### config.mk
export PLATFORM = ihp-sg13g2
export DESIGN_NAME = uart_tx_sched
export DESIGN_NICKNAME = d
export VERILOG_FILES = /design/src/rtl/uart_tx_sched.sv
export SDC_FILE = /design/constraint.sdc
export NUM_CORES = 1
export LEC_CHECK = 0
export ABC_AREA = 1
export BUFFER_PORTS_ARGS = -buffer_cell sg13g2_buf_2
export CAP_MARGIN = 15
export CORE_ASPECT_RATIO = 0.75
export CORE_UTILIZATION = 38
export CTS_BUF_LIST = sg13g2_buf_4
export DETAILED_ROUTE_END_ITERATION = 10
export PLACE_DENSITY = 0.73
export SLEW_MARGIN = 20
export SYNTH_ARGS = -nofsm -noshare
export SYNTH_HDL_FRONTEND = slang
export SYNTH_SLANG_ARGS = --single-unit
### constraint.sdc
create_clock -name clk -period 1.3 [get_ports clk]
set_input_delay 0.065 -clock clk [delete_from_list [all_inputs] [get_ports clk]]
set_output_delay 0.065 -clock clk [all_outputs]
set_load 0.05 [all_outputs]
### src/rtl/uart_tx_sched.sv
// Round-robin scheduler sharing one 8N1 UART transmit line among NREQ byte sources.
// Arbitrates in IDLE, latches the winner's byte, then shifts the frame out on baud ticks.
module uart_tx_sched #(
  parameter int NREQ   = 4,
  parameter int DATA_W = 8
) (
  input  logic                     clk,
  input  logic                     rst,
  input  logic                     tick,
  input  logic [NREQ-1:0]          req,
  input  logic [NREQ*DATA_W-1:0]   data,
  output logic [NREQ-1:0]          ack,
  output logic [$clog2(NREQ)-1:0]  grant_id,
  output logic                     busy,
  output logic                     tx
);

  localparam int IW = $clog2(NREQ);
  localparam int BW = $clog2(DATA_W);
  localparam logic [IW-1:0] LAST_ID  = IW'(NREQ - 1);
  localparam logic [BW-1:0] LAST_BIT = BW'(DATA_W - 1);

  typedef enum logic [2:0] {
    IDLE,
    ALIGN,
    START,
    DATA,
    STOP
  } state_t;

  state_t            state, state_n;
  logic [IW-1:0]     last, last_n;
  logic [IW-1:0]     grant_n;
  logic [IW-1:0]     win, cand;
  logic              found;
  logic [DATA_W-1:0] shreg, shreg_n;
  logic [BW-1:0]     bitcnt, bitcnt_n;
  logic [NREQ-1:0]   ack_n;
  logic              busy_n;
  logic              tx_n;
  logic [DATA_W-1:0] lanes [NREQ];

  for (genvar g = 0; g < NREQ; g++) begin : g_lane
    assign lanes[g] = data[g*DATA_W +: DATA_W];
  end

  // Search starts one past the previous winner and wraps, so every client gets a turn.
  always_comb begin
    found = 1'b0;
    win   = '0;
    cand  = last;
    for (int unsigned k = 0; k < NREQ; k++) begin
      cand = (cand == LAST_ID) ? '0 : cand + 1'b1;
      if (!found && req[cand]) begin
        found = 1'b1;
        win   = cand;
      end
    end
  end

  always_comb begin
    state_n  = state;
    last_n   = last;
    grant_n  = grant_id;
    shreg_n  = shreg;
    bitcnt_n = bitcnt;
    ack_n    = '0;
    busy_n   = busy;
    tx_n     = tx;
    case (state)
      IDLE: begin
        tx_n = 1'b1;
        if (found) begin
          ack_n[win] = 1'b1;
          grant_n    = win;
          last_n     = win;
          shreg_n    = lanes[win];
          busy_n     = 1'b1;
          state_n    = ALIGN;
        end
      end
      ALIGN: begin
        if (tick) begin
          tx_n    = 1'b0;
          state_n = START;
        end
      end
      START: begin
        if (tick) begin
          tx_n     = shreg[0];
          shreg_n  = {1'b0, shreg[DATA_W-1:1]};
          bitcnt_n = '0;
          state_n  = DATA;
        end
      end
      DATA: begin
        if (tick) begin
          if (bitcnt == LAST_BIT) begin
            tx_n    = 1'b1;
            state_n = STOP;
          end else begin
            tx_n     = shreg[0];
            shreg_n  = {1'b0, shreg[DATA_W-1:1]};
            bitcnt_n = bitcnt + 1'b1;
          end
        end
      end
      STOP: begin
        if (tick) begin
          busy_n  = 1'b0;
          state_n = IDLE;
        end
      end
      default: begin
        state_n = IDLE;
        tx_n    = 1'b1;
      end
    endcase
  end

  always_ff @(posedge clk or posedge rst) begin
    if (rst) begin
      state    <= IDLE;
      last     <= LAST_ID;
      grant_id <= '0;
      shreg    <= '0;
      bitcnt   <= '0;
      ack      <= '0;
      busy     <= 1'b0;
      tx       <= 1'b1;
    end else begin
      state    <= state_n;
      last     <= last_n;
      grant_id <= grant_n;
      shreg    <= shreg_n;
      bitcnt   <= bitcnt_n;
      ack      <= ack_n;
      busy     <= busy_n;
      tx       <= tx_n;
    end
  end

endmodule

* Word-level counts from Yosys, hierarchy flattened
Index checks and enable logic that the tools add are counted.
** Storage, ports and cells
- Register bits after elaboration :: 24
- Latch bits :: 0
- Memory bits (writable) :: 0
- Bits in read-only memories :: 0
- Input bits :: 39
- Memories kept :: 0
** Operators by class
- $add $sub $neg :: 5
- Multiply operators :: 0
- Div/mod/pow operators :: 0
- Order comparisons :: 7
- Eq/ne operators :: 16
- Shift operators :: 0
- Multiplexer cells :: 49
- Bitwise logic cells :: 2
- Reduce and logical (&&, ||, !) cells :: 17
** Operator list (count)
- $mux 8 :: 6
- $mux 3 :: 8
- $pmux 8 s3 :: 1
- $bmux 8 s2 :: 1
- $mux 2 :: 8
- $lt 2x3->1 const B :: 5
- $pmux 3 s5 :: 1
- $mux 1 :: 14
- $ne 2x2->1 const B :: 7
- $add 2x1->2 const B :: 4
- $bmux 1 s2 :: 4
- $eq 2x2->1 const B :: 4
- $mux 4 :: 2
- $reduce_and 4->1 :: 2
- $eq 3x2->1 const B :: 2
- $eq 3x3->1 const B :: 2
- $pmux 3 s2 :: 1
- $reduce_and 6->1 :: 1
- $reduce_and 5->1 :: 1
- $logic_and 1x1->1 :: 4
- $pmux 1 s4 :: 1
- $reduce_bool 2->1 :: 2
- $add 3x1->3 const B :: 1
- $eq 3x1->1 const B :: 1
- 11 further kinds :: 13

* Longest topological paths before layout
Gate-level depths: netlist (run 1).
- Depth in word-level cells :: 20
- Mapped depth :: 17
- Depth with buffers taken out :: 15

* Worst setup path after synthesis (run 1)
Ideal clock, no wire load.
- Path type :: register to register
- Start :: register last[0]
- End :: register shreg[0]
- Arrival :: 1.180 ns
- Required time :: 1.182 ns
- Path slack :: 0.003 ns
- Stages on the path, launching flop included :: 13
- Period minus slack after synthesis :: 1.297 ns
- Path through :: dfrbpq_1 > buf_16 > xnor2_1 > nor2_1 > o21ai_1 > nand2_1 > nor2b_2 > nor2_2 > nand2_1 > nor2b_2 > nand2_2 > nand2b_2 > nand2_2
** Between the ends
- Longest elaborated chain between the ends :: 20
** Ends and longest elaborated chain
- from (decl) :: RTL line 32 : logic [IW-1:0] last, last_n;
- from (signal assigned) :: RTL line 133 : last <= last_n;
- $add 2x1->2 or $eq 2x2->1 (tied branches) :: RTL line 53 : cand = (cand == LAST_ID) ? '0 : cand + 1'b1;
- $mux 2 * :: RTL line 53
- branches (longest 18 deep; another with $add 2x1->2)
- to (signal assigned) :: RTL line 135 : shreg <= shreg_n;
- to (decl) :: RTL line 36 : logic [DATA_W-1:0] shreg, shreg_n;
Every way passes the cells marked *. The select of a mux whose other input is x is not followed.
A chain may end at the register's enable or synchronous reset.

* Worst setup path in the final report (run 1)
- Start :: register last[0]
- End :: register shreg[7]
The elaborated chain is that of the path after synthesis.

==> results.md, run 1 <==
* Status: complete, but fails checks
* Failing checks: negative setup slack
* CTS Buf Count at 5
* Cts hold-fix bufs at 0
* Crit-path max cell delay at 0.23 ns
* Max-cap violations at 0
* Die X at 138 um
* Arrival time at the worst endpoint at 1.54 ns
* Syn nets at 281
* Clock Sinks at 24
* Crit end category: register
* GPL Wtd Cong at 0.558
* Period minus WS final at 1.46 ns
* CTS tree: built
* # DRC at 0
* Ys Warns at 1
* Floorplan core area at roughly 7800 sq um
* Setup TNS at -1.39 ns
* Max Slew Vio Count at 0
* RSZ-0062 raised after global routing: yes
* Initial antenna violation count at 0
* Pin count of the biggest net entering global routing at 9
* Final WS setup at -0.160 ns
* Fin area at 4110 sq um
* Delay-heaviest family, CP: simple AND/OR/NAND/NOR gates
* Die H at about 110 um
* Worst R2R Path Depth at 16
* Root Driver: buf_4
* Count leader, synth: nand2_1
* Synth area leaders: dfrbpq_1 (39%), nand2_1 (16%), a21oi_1 (7.5%)
* Die ar. at 15500 sq um
* Mean routed wirelength per cell at between 20 and 25 um
* Avg Synthesized Cell Area at 12.5 sq um
* Tcrit/Tclk final at 1.12
* Hpwl dp at roughly 5600 um
* Via Count at 1851
* Max Freq at 685 MHz
* GRT Overall Usage at 0.0632
* Crit path buf inv count at 3
* Unique cell type count in the Yosys netlist at 25
* Share of layout cells above drive strength 1 at 0.321
* Hold worst-path end: state[2]
* Via density at 5.26
* Synth Flop Type: dfrbpq_1
* Row cnt at 20
* Hold Path Depth at 4
* Overflow after GRT at 0
* Starting Density at 0.389
* Hold Vio Cnt, Final at 0
* Area grow syn2layout at 36.0%
* CTS Buffer Depth at 2
* Top cell type by total area after synthesis: dfrbpq_1
* Critical Path Fanout Max at 7
* Final nets at just under 400
* CTS HTree Levels at 2
* Slew @ Worst Pin at 0.215 ns
* Synth Cell Area at between 3000 and 4000 sq um
* Antenna-violating nets left at 0
* Global-route wire length before repair at 11100 um
* Final wirelength at 7400 um
* Most common library cells after synthesis: nand2_1 (67), inv_1 (27), a21oi_1 (25)
* Worst hold path type: in -> reg
* # IOs at 47
* Hold WS at 0.123 ns
* Clock transition at path regs at 0.05 ns
* Final setup skew at 0.00573 ns
* Setup violators final at 12
* Slew HR at 0.914
* RR Startpoint: last[0]
* Area share of the largest cell type after synthesis at 0.389
* R2R Setup Slk at -0.16 ns
* Register area share after synthesis at 0.389
* Syn Inst Count at 242
* Placed Area at 3680 sq um
* Critical path cell sequence: buf_1 > nand2_2 > nand2_2 > nor2_2 > nand2_1 > nand2_1 > nand2_2 > nand2_2 > nand2_2 > nor2_2 > buf_8 > buf_1 > a21oi_1 > nand2_1 > nand2_1 > nand2_1
* RR Endpoint: shreg[7]
* Skew-Pair Late Insertion Delay at approximately 0.20 ns
* Filler cells at 475
* Crit path max-delay cell type: dfrbpq_2
* Req. time, crit path at 1.38 ns
* TritonRoute pass-1 iters at 4
* Critical path startpoint category: register
* Crit path depth at 16
* WS Path Type: reg -> reg
* Ant. Diodes at 0
* Yosys reg bits at 24
* Worst min-delay path startpoint: tick
* First DRT Iteration DRCs at 106
* Well-Tap Cells at 0
* Vias in the first global route at 1899
* Max-fanout violation count at 0
* Worst setup path startpoint: last[0]
* I/O Buffers at 46
-- flip-flops by register name, indices dropped and copies added, names as in the netlist --
| register | count |
|---|---|
| busy | 1 |
| ack | 4 |
| shreg | 8 |
| bitcnt | 3 |
| last | 2 |
| state | 3 |
| grant_id | 2 |
| tx | 1 |
-- worst max-delay path by stage --
stage | slack, ns | end
3_3_place_gp | -0.13 | shreg[3]
3_5_place_dp | -0.18 | shreg[4]
6_report | -0.16 | shreg[7]
2_1_floorplan | 0.003 | shreg[0]
4_1_cts | -0.1 | shreg[7]
5_1_grt | -0.27 | shreg[7]
-- kinds of logic (layout without fill, tap and decap cells) --
family                    after synthesis  after routing  synth area share
AOI/OAI and AO/OA                      38             38             0.118
buffers and inverters                  33            143            0.0822
xor gates and xnor gates                2              2           0.00960
and+or+nand+nor                       145            145             0.401
DFF                                    24             24             0.389
-- placed cells by master (no fill, tap or decap), types with 9 or more instances in the layout --
cell type,n
buf_2,54
inv_1,24
o21ai_1,9
nor2_1,9
nand2_1,59
nor2b_1,11
nor2_2,12
a21oi_1,20
nand3_1,17
nand2_2,18
dfrbpq_1,22
buf_1,49
-- routing by layer --
metal	GRT usage	wire length, um	vias to the layer above
Metal3	0.107	3460	27
Metal2	0.153	3790	813
Metal5	0	0	-
Metal1	-	-	1011
Metal4	0	142	0
-- layout make-up --
class	instances	area (sq um)	area share
Multi-Input combinational cell	185	1690	0.412
Sequential cell	24	1180	0.287
Timing Repair Buffer	110	1000	0.244
Inverter	28	163	0.0397
Clock buffer	5	72.6	0.0177
-- tightest hold or removal path, cell delays in order --
cell and delay, ns:
buf_2 0.06, inv_1 0.04, nand3_1 0.07, o21ai_1 0.05
-- through the flow --
stage          setup slack [ns]  cells   util
2_1_floorplan           0.00254    242      -
3_3_place_gp             -0.130    320  0.473
3_5_place_dp             -0.185    320  0.473
4_1_cts                 -0.0954    332  0.500
5_1_grt                  -0.275    352  0.529
6_report                 -0.160    352  0.529
-- timing repair --
action                                  4_1_cts  5_1_grt
resized for setup                            18       20
endpoints found under the setup margin       16       19
endpoints found under the hold margin         0        0
pin swaps                                    18        8
setup buffers                                 7       37
cloned                                        0        0
Power of run 1 is left out: the tool's default activity adds up to more than one toggle a clock period on the data nets, which glitch-free logic cannot reach.
==> inputs of run 2 (changes only) <==
--- a/config.mk
+++ b/config.mk
@@ -10,9 +10,9 @@
 export CAP_MARGIN = 15
 export CORE_ASPECT_RATIO = 0.75
 export CORE_UTILIZATION = 38
-export CTS_BUF_LIST = sg13g2_buf_4
+export CTS_BUF_LIST = sg13g2_buf_8 sg13g2_buf_16
 export DETAILED_ROUTE_END_ITERATION = 10
-export PLACE_DENSITY = 0.73
+export PLACE_DENSITY = 0.71
 export SLEW_MARGIN = 20
 export SYNTH_ARGS = -nofsm -noshare
 export SYNTH_HDL_FRONTEND = slang
==> constraint.sdc (replaced) <==
create_clock -name clk -period 1.4 [get_ports clk]
set_input_delay 0.07 -clock clk [delete_from_list [all_inputs] [get_ports clk]]
set_output_delay 0.07 -clock clk [all_outputs]
set_load 0.05 [all_outputs]
==> results.md, run 2 (synthesized netlist as in run 1, its figures left out) <==
* Root Driver: buf_8
* Max-fanout violation count at 0 (unchanged)
* Max Freq at 685 MHz (about the same)
* Slew HR at 0.915 (+0.00103)
* Hold Vio Cnt, Final at 0 (unchanged)
* Pin count of the biggest net entering global routing at 9 (unchanged)
* Well-Tap Cells at 0 (unchanged)
* Hpwl dp at 5440 um (-2.0%)
* GRT Overall Usage at 0.0615 (-0.00177)
* Final WS setup at -0.0605 ns (+0.0997 ns)
* Initial antenna violation count at 0 (unchanged)
* Most frequent cells in the layout: nand2_1 (56), buf_2 (55), inv_1 (25), buf_1 (25), dfrbpq_1 (23)
* Antenna-violating nets left at 0 (unchanged)
* Multi-input gate area at 1700 sq um (+0.11%)
* Status: complete, but fails checks
* Arrival time at the worst endpoint at 1.49 ns (-0.05 ns)
* Row cnt at 20 (unchanged)
* Req. time, crit path at 1.43 ns (+0.05 ns)
* CTS Buffer Depth at 2 (unchanged)
* # IOs at 47 (unchanged)
* Die ar. at 15500 sq um (unchanged)
* Die H at 112 um (unchanged)
* Skew-Pair Late Insertion Delay at 0.14 ns (-0.06 ns)
* Global-route wire length before repair at 10900 um (-1.0%)
* Area grow syn2layout at 30.0%
* Starting Density at 0.389 (unchanged)
* Critical path startpoint category: register
* Max Slew Vio Count at 0 (unchanged)
* Final nets at 367 (-6.6%)
* I/O Buffers at 46 (unchanged)
* CTS tree: built
* Overflow after GRT at 0 (unchanged)
* CTS HTree Levels at 2 (unchanged)
* Via density at 5.39 (+2.4%)
* Commonest non-fill, non-tap cell in the layout: nand2_1
* Clock Sinks at 24 (unchanged)
* CTS Buf Count at 5 (unchanged)
* First DRT Iteration DRCs at 74 (-30%)
* Tcrit/Tclk final at 1.04 (-0.0801)
* Critical Path Fanout Max at 7 (unchanged)
* Max reg flops at 8 (unchanged)
* RSZ-0062 raised after global routing: yes
* Hold WS at 0.196 ns (+0.0729 ns)
* Die X at 138 um (unchanged)
* Crit end category: register
* R2R Setup Slk at -0.06 ns (+0.10 ns)
* Biggest register: shreg
* TritonRoute pass-1 iters at 4 (unchanged)
* Register Area at 1180 sq um (-0.15%)
* Cts hold-fix bufs at 0 (unchanged)
* Failing checks: negative setup slack
* Via Count at 1756 (-5.1%)
* Vias in the first global route at 1852 (-2.5%)
* Ant. Diodes at 0 (unchanged)
* Mean routed wirelength per cell at 20.9 um (-0.43%)
* # DRC at 0 (unchanged)
* Slew @ Worst Pin at 0.213 ns (-0.00259 ns)
* Period minus WS final at 1.46 ns (+0.000250 ns)
* Max-cap violations at 0 (unchanged)
* Filler cells at 482 (+1.5%)
* Final setup skew at 0.00118 ns (-0.00455 ns)
* Worst hold path type: in -> reg
* Clock transition at path regs at 0.03 ns (-0.02 ns)
* Setup violators final at 8 (-4)
* Floorplan core area at 7770 sq um (unchanged)
* Final wirelength at 6820 um (-7.8%)
* GPL Wtd Cong at 0.571 (+2.2%)
* WS Path Type: reg -> reg
* Biggest regs: shreg (8), ack (4)
* Share of layout cells above drive strength 1 at 0.340 (+0.0195)
run 2: cell count changes in the layout (fill, tap and decap cells not counted), sizes merged:
cell / before / now
buf: 115 / 89
run 2: area by class of cell:
type / count / share of cell area
clock buffers: 5 / 0.0300
multi-input cells: 185 / 0.432
flip-flops and latches: 24 / 0.300
repair buffers: 84 / 0.197
inverters: 28 / 0.0411
run 2: worst paths after layout:
check / cells after the start / endpoint / start
max in group asynchronous: 3 / bitcnt[0] / rst
min in group asynchronous: 2 / state[1] / rst
max: 12 / shreg[1] / last[0]
min reg2reg: 2 / bitcnt[1] / bitcnt[1]
min: 4 / state[2] / tick
max reg2reg: 12 / shreg[1] / last[0]
run 2: stage by stage:
stage	utilization	worst slack, ns	setup TNS (ns)	area, sq um	std cells
final	0.506	-0.0605	-0.289	3930	326
after global routing	0.506	-0.199	-1.63	3930	326
after CTS	0.485	-0.0253	-0.0749	3760	318
after detailed placement	0.465	-0.0799	-0.468	3610	312
after global placement	0.465	-0.0495	-0.227	3610	312
after floorplan	-	0.103	0	3020	242
run 2: critical path, stage by stage (launching register included):
cell      delay, ns
dfrbpq_2       0.21
buf_8          0.09
nand2_2        0.03
nand2_2        0.07
nor2_2         0.12
nand4_1        0.20
nand3_1        0.16
buf_2          0.14
nand3_1        0.10
nor2b_2        0.11
nand2_1        0.03
nand2_1        0.05
nand2_1        0.03
run 2: metal layers:
layer	part of all wire	global-route usage	up-vias	routed length, um
Metal4	0.015	0	0	102
Metal5	0	0	-	0
Metal3	0.50	0.112	18	3440
Metal1	-	-	957	-
Metal2	0.48	0.137	781	3270
run 2: what timing repair did:
action | in CTS | in global routing
gates resized for setup | 8 | 25
pin swaps | 15 | 13
setup endpoints to repair | 8 | 17
setup buffers | 1 | 10
Power of run 2 is left out for the same reason.
==> inputs of run 3 (changes only) <==
--- a/config.mk
+++ b/config.mk
@@ -13,7 +13,6 @@
 export CTS_BUF_LIST = sg13g2_buf_8 sg13g2_buf_16
 export DETAILED_ROUTE_END_ITERATION = 10
 export PLACE_DENSITY = 0.71
-export SLEW_MARGIN = 20
 export SYNTH_ARGS = -nofsm -noshare
 export SYNTH_HDL_FRONTEND = slang
 export SYNTH_SLANG_ARGS = --single-unit
==> constraint.sdc (replaced) <==
create_clock -name clk -period 1.36 [get_ports clk]
set_input_delay 0.068 -clock clk [delete_from_list [all_inputs] [get_ports clk]]
set_output_delay 0.068 -clock clk [all_outputs]
set_load 0.05 [all_outputs]
==> results.md, run 3 (synthesized netlist as in run 1, its figures left out) <==
* DP Worst Slack at -0.105 ns (-0.0250 ns)
* CTS Buffer Depth at 2 (unchanged)
* Mean routed wirelength per cell at 21.3 um (+1.7%)
* Via Count at 1808 (+3.0%)
* Via density at 5.38 (-0.10%)
* Failing checks: negative setup slack
* CTS tree: built
* Filler cells at 490 (+1.7%)
* Commonest non-fill, non-tap cell in the layout: buf_2
* Setup TNS at -0.268 ns (+0.0203 ns)
* Hold Path Depth at 5 (+1)
* Clock Sinks at 24 (unchanged)
* Vias in the first global route at 1925 (+3.9%)
* Status: complete, but fails checks
* Hpwl dp at 5630 um (+3.4%)
* # DRC at 0 (unchanged)
* Floorplan core area at 7770 sq um (unchanged)
* Biggest register: shreg
* Biggest regs: shreg (8), ack (4)
* Period minus WS final at 1.42 ns (-0.0429 ns)
* Die H at 112 um (unchanged)
* Row cnt at 20 (unchanged)
* I/O Buffers at 46 (unchanged)
* Final setup skew at 0.00156 ns (+0.000384 ns)
* RSZ-0062 raised after global routing: yes
* Crit end category: register
* Register Area at 1180 sq um (+0.15%)
* Cts hold-fix bufs at 0 (unchanged)
* Final nets at 377 (+2.7%)
* Final WS setup at -0.0577 ns (+0.00286 ns)
* Max Slew Vio Count at 0 (unchanged)
* Slew HR at 0.910 (-0.00489)
* CTS Buf Count at 5 (unchanged)
* Slew @ Worst Pin at 0.225 ns (+0.0123 ns)
* Initial antenna violation count at 0 (unchanged)
* GPL Wtd Cong at 0.570 (-0.14%)
* Starting Density at 0.389 (unchanged)
* Overflow after GRT at 0 (unchanged)
* TritonRoute pass-1 iters at 4 (unchanged)
* Antenna-violating nets left at 0 (unchanged)
* Max reg flops at 8 (unchanged)
* Arrival time at the worst endpoint at 1.45 ns (-0.04 ns)
* Root Driver: buf_8
* First DRT Iteration DRCs at 57 (-23%)
* WS Path Type: reg -> reg
* Area grow syn2layout at 32.6%
* Ant. Diodes at 0 (unchanged)
* Max-cap violations at 0 (unchanged)
* Multi-input gate area at 1680 sq um (-1.2%)
* Skew-Pair Late Insertion Delay at 0.14 ns (about the same)
* Max-fanout violation count at 0 (unchanged)
* Worst hold path type: in -> reg
* Max Freq at 705 MHz (+3.0%)
* Worst R2R Path Depth at 15 (+3)
* Well-Tap Cells at 0 (unchanged)
* Most frequent cells in the layout: buf_2 (55), nand2_1 (54), buf_1 (32)
* Final wirelength at 7150 um (+4.8%)
* Global-route wire length before repair at 11500 um (+5.1%)
* Critical Path Fanout Max at 7 (unchanged)
* Setup violators final at 8 (unchanged)
* Hold Vio Cnt, Final at 0 (unchanged)
* GRT Overall Usage at 0.0655 (+0.00401)
* Die X at 138 um (unchanged)
* Fin util at 0.516 (+0.0103)
* CTS HTree Levels at 2 (unchanged)
* Critical path startpoint category: register
* # IOs at 47 (unchanged)
* Die ar. at 15500 sq um (unchanged)
* Share of layout cells above drive strength 1 at 0.333 (-0.00716)
* Clock transition at path regs at 0.03 ns (about the same)
* Req. time, crit path at 1.39 ns (-0.04 ns)
* Pin count of the biggest net entering global routing at 9 (unchanged)
* Tcrit/Tclk final at 1.04 (about the same)
* Hold WS at 0.197 ns (+0.000971 ns)
## run 3: critical path, cell delays in order, from the launching register on
cell and delay [ns]:
dfrbpq_2 0.21, buf_8 0.10, nand2_2 0.03, nand2_2 0.07, nor2_2 0.10, buf_2 0.09, nor2_2 0.04, nand2_1 0.05
nor2b_2 0.13, buf_1 0.09, nand2_2 0.11, nor2b_1 0.09, a21oi_1 0.05, nand2_1 0.06, nand2b_1 0.06, nand2_1 0.03
## run 3: path summary, 6_finish.rpt
check | startpoint | endpoint | slack (ns)
min in group asynchronous | rst | state[2] | 0.25
max in group asynchronous | rst | shreg[1] | 0.82
hold / removal | data[15] | shreg[7] | 0.20
setup / recovery | last[0] | shreg[3] | -0.06
hold reg to reg | bitcnt[1] | bitcnt[1] | 0.28
setup reg to reg | last[0] | shreg[3] | -0.06
## run 3: metrics by stage
step / area (sq um) / instances
6_report: 4010 / 336
5_1_grt: 4010 / 336
4_1_cts: 3880 / 329
3_5_place_dp: 3680 / 318
3_3_place_gp: 3680 / 318
2_1_floorplan: 3020 / 242
## run 3: area by class of cell
class	count	area share
Multi-Input combinational cell	185	0.418
Sequential cell	24	0.294
Timing Repair Buffer	94	0.217
Inverter	28	0.0412
Clock buffer	5	0.0294
## run 3: per-layer routing
metal   vias up  wire length [um]  GRT usage
Metal3       20              3580      0.115
Metal5        -                 0          0
Metal4        0                86          0
Metal2      803              3480      0.152
Metal1      985                 -          -
## run 3: repair_timing
item                                   4_1_cts  5_1_grt
endpoints found under the hold margin        0        0
setup buffers                                6        8
setup endpoints to repair                    8       18
pin swaps                                    8        9
resized for setup                           11       21
Power of run 3 is left out for the same reason.
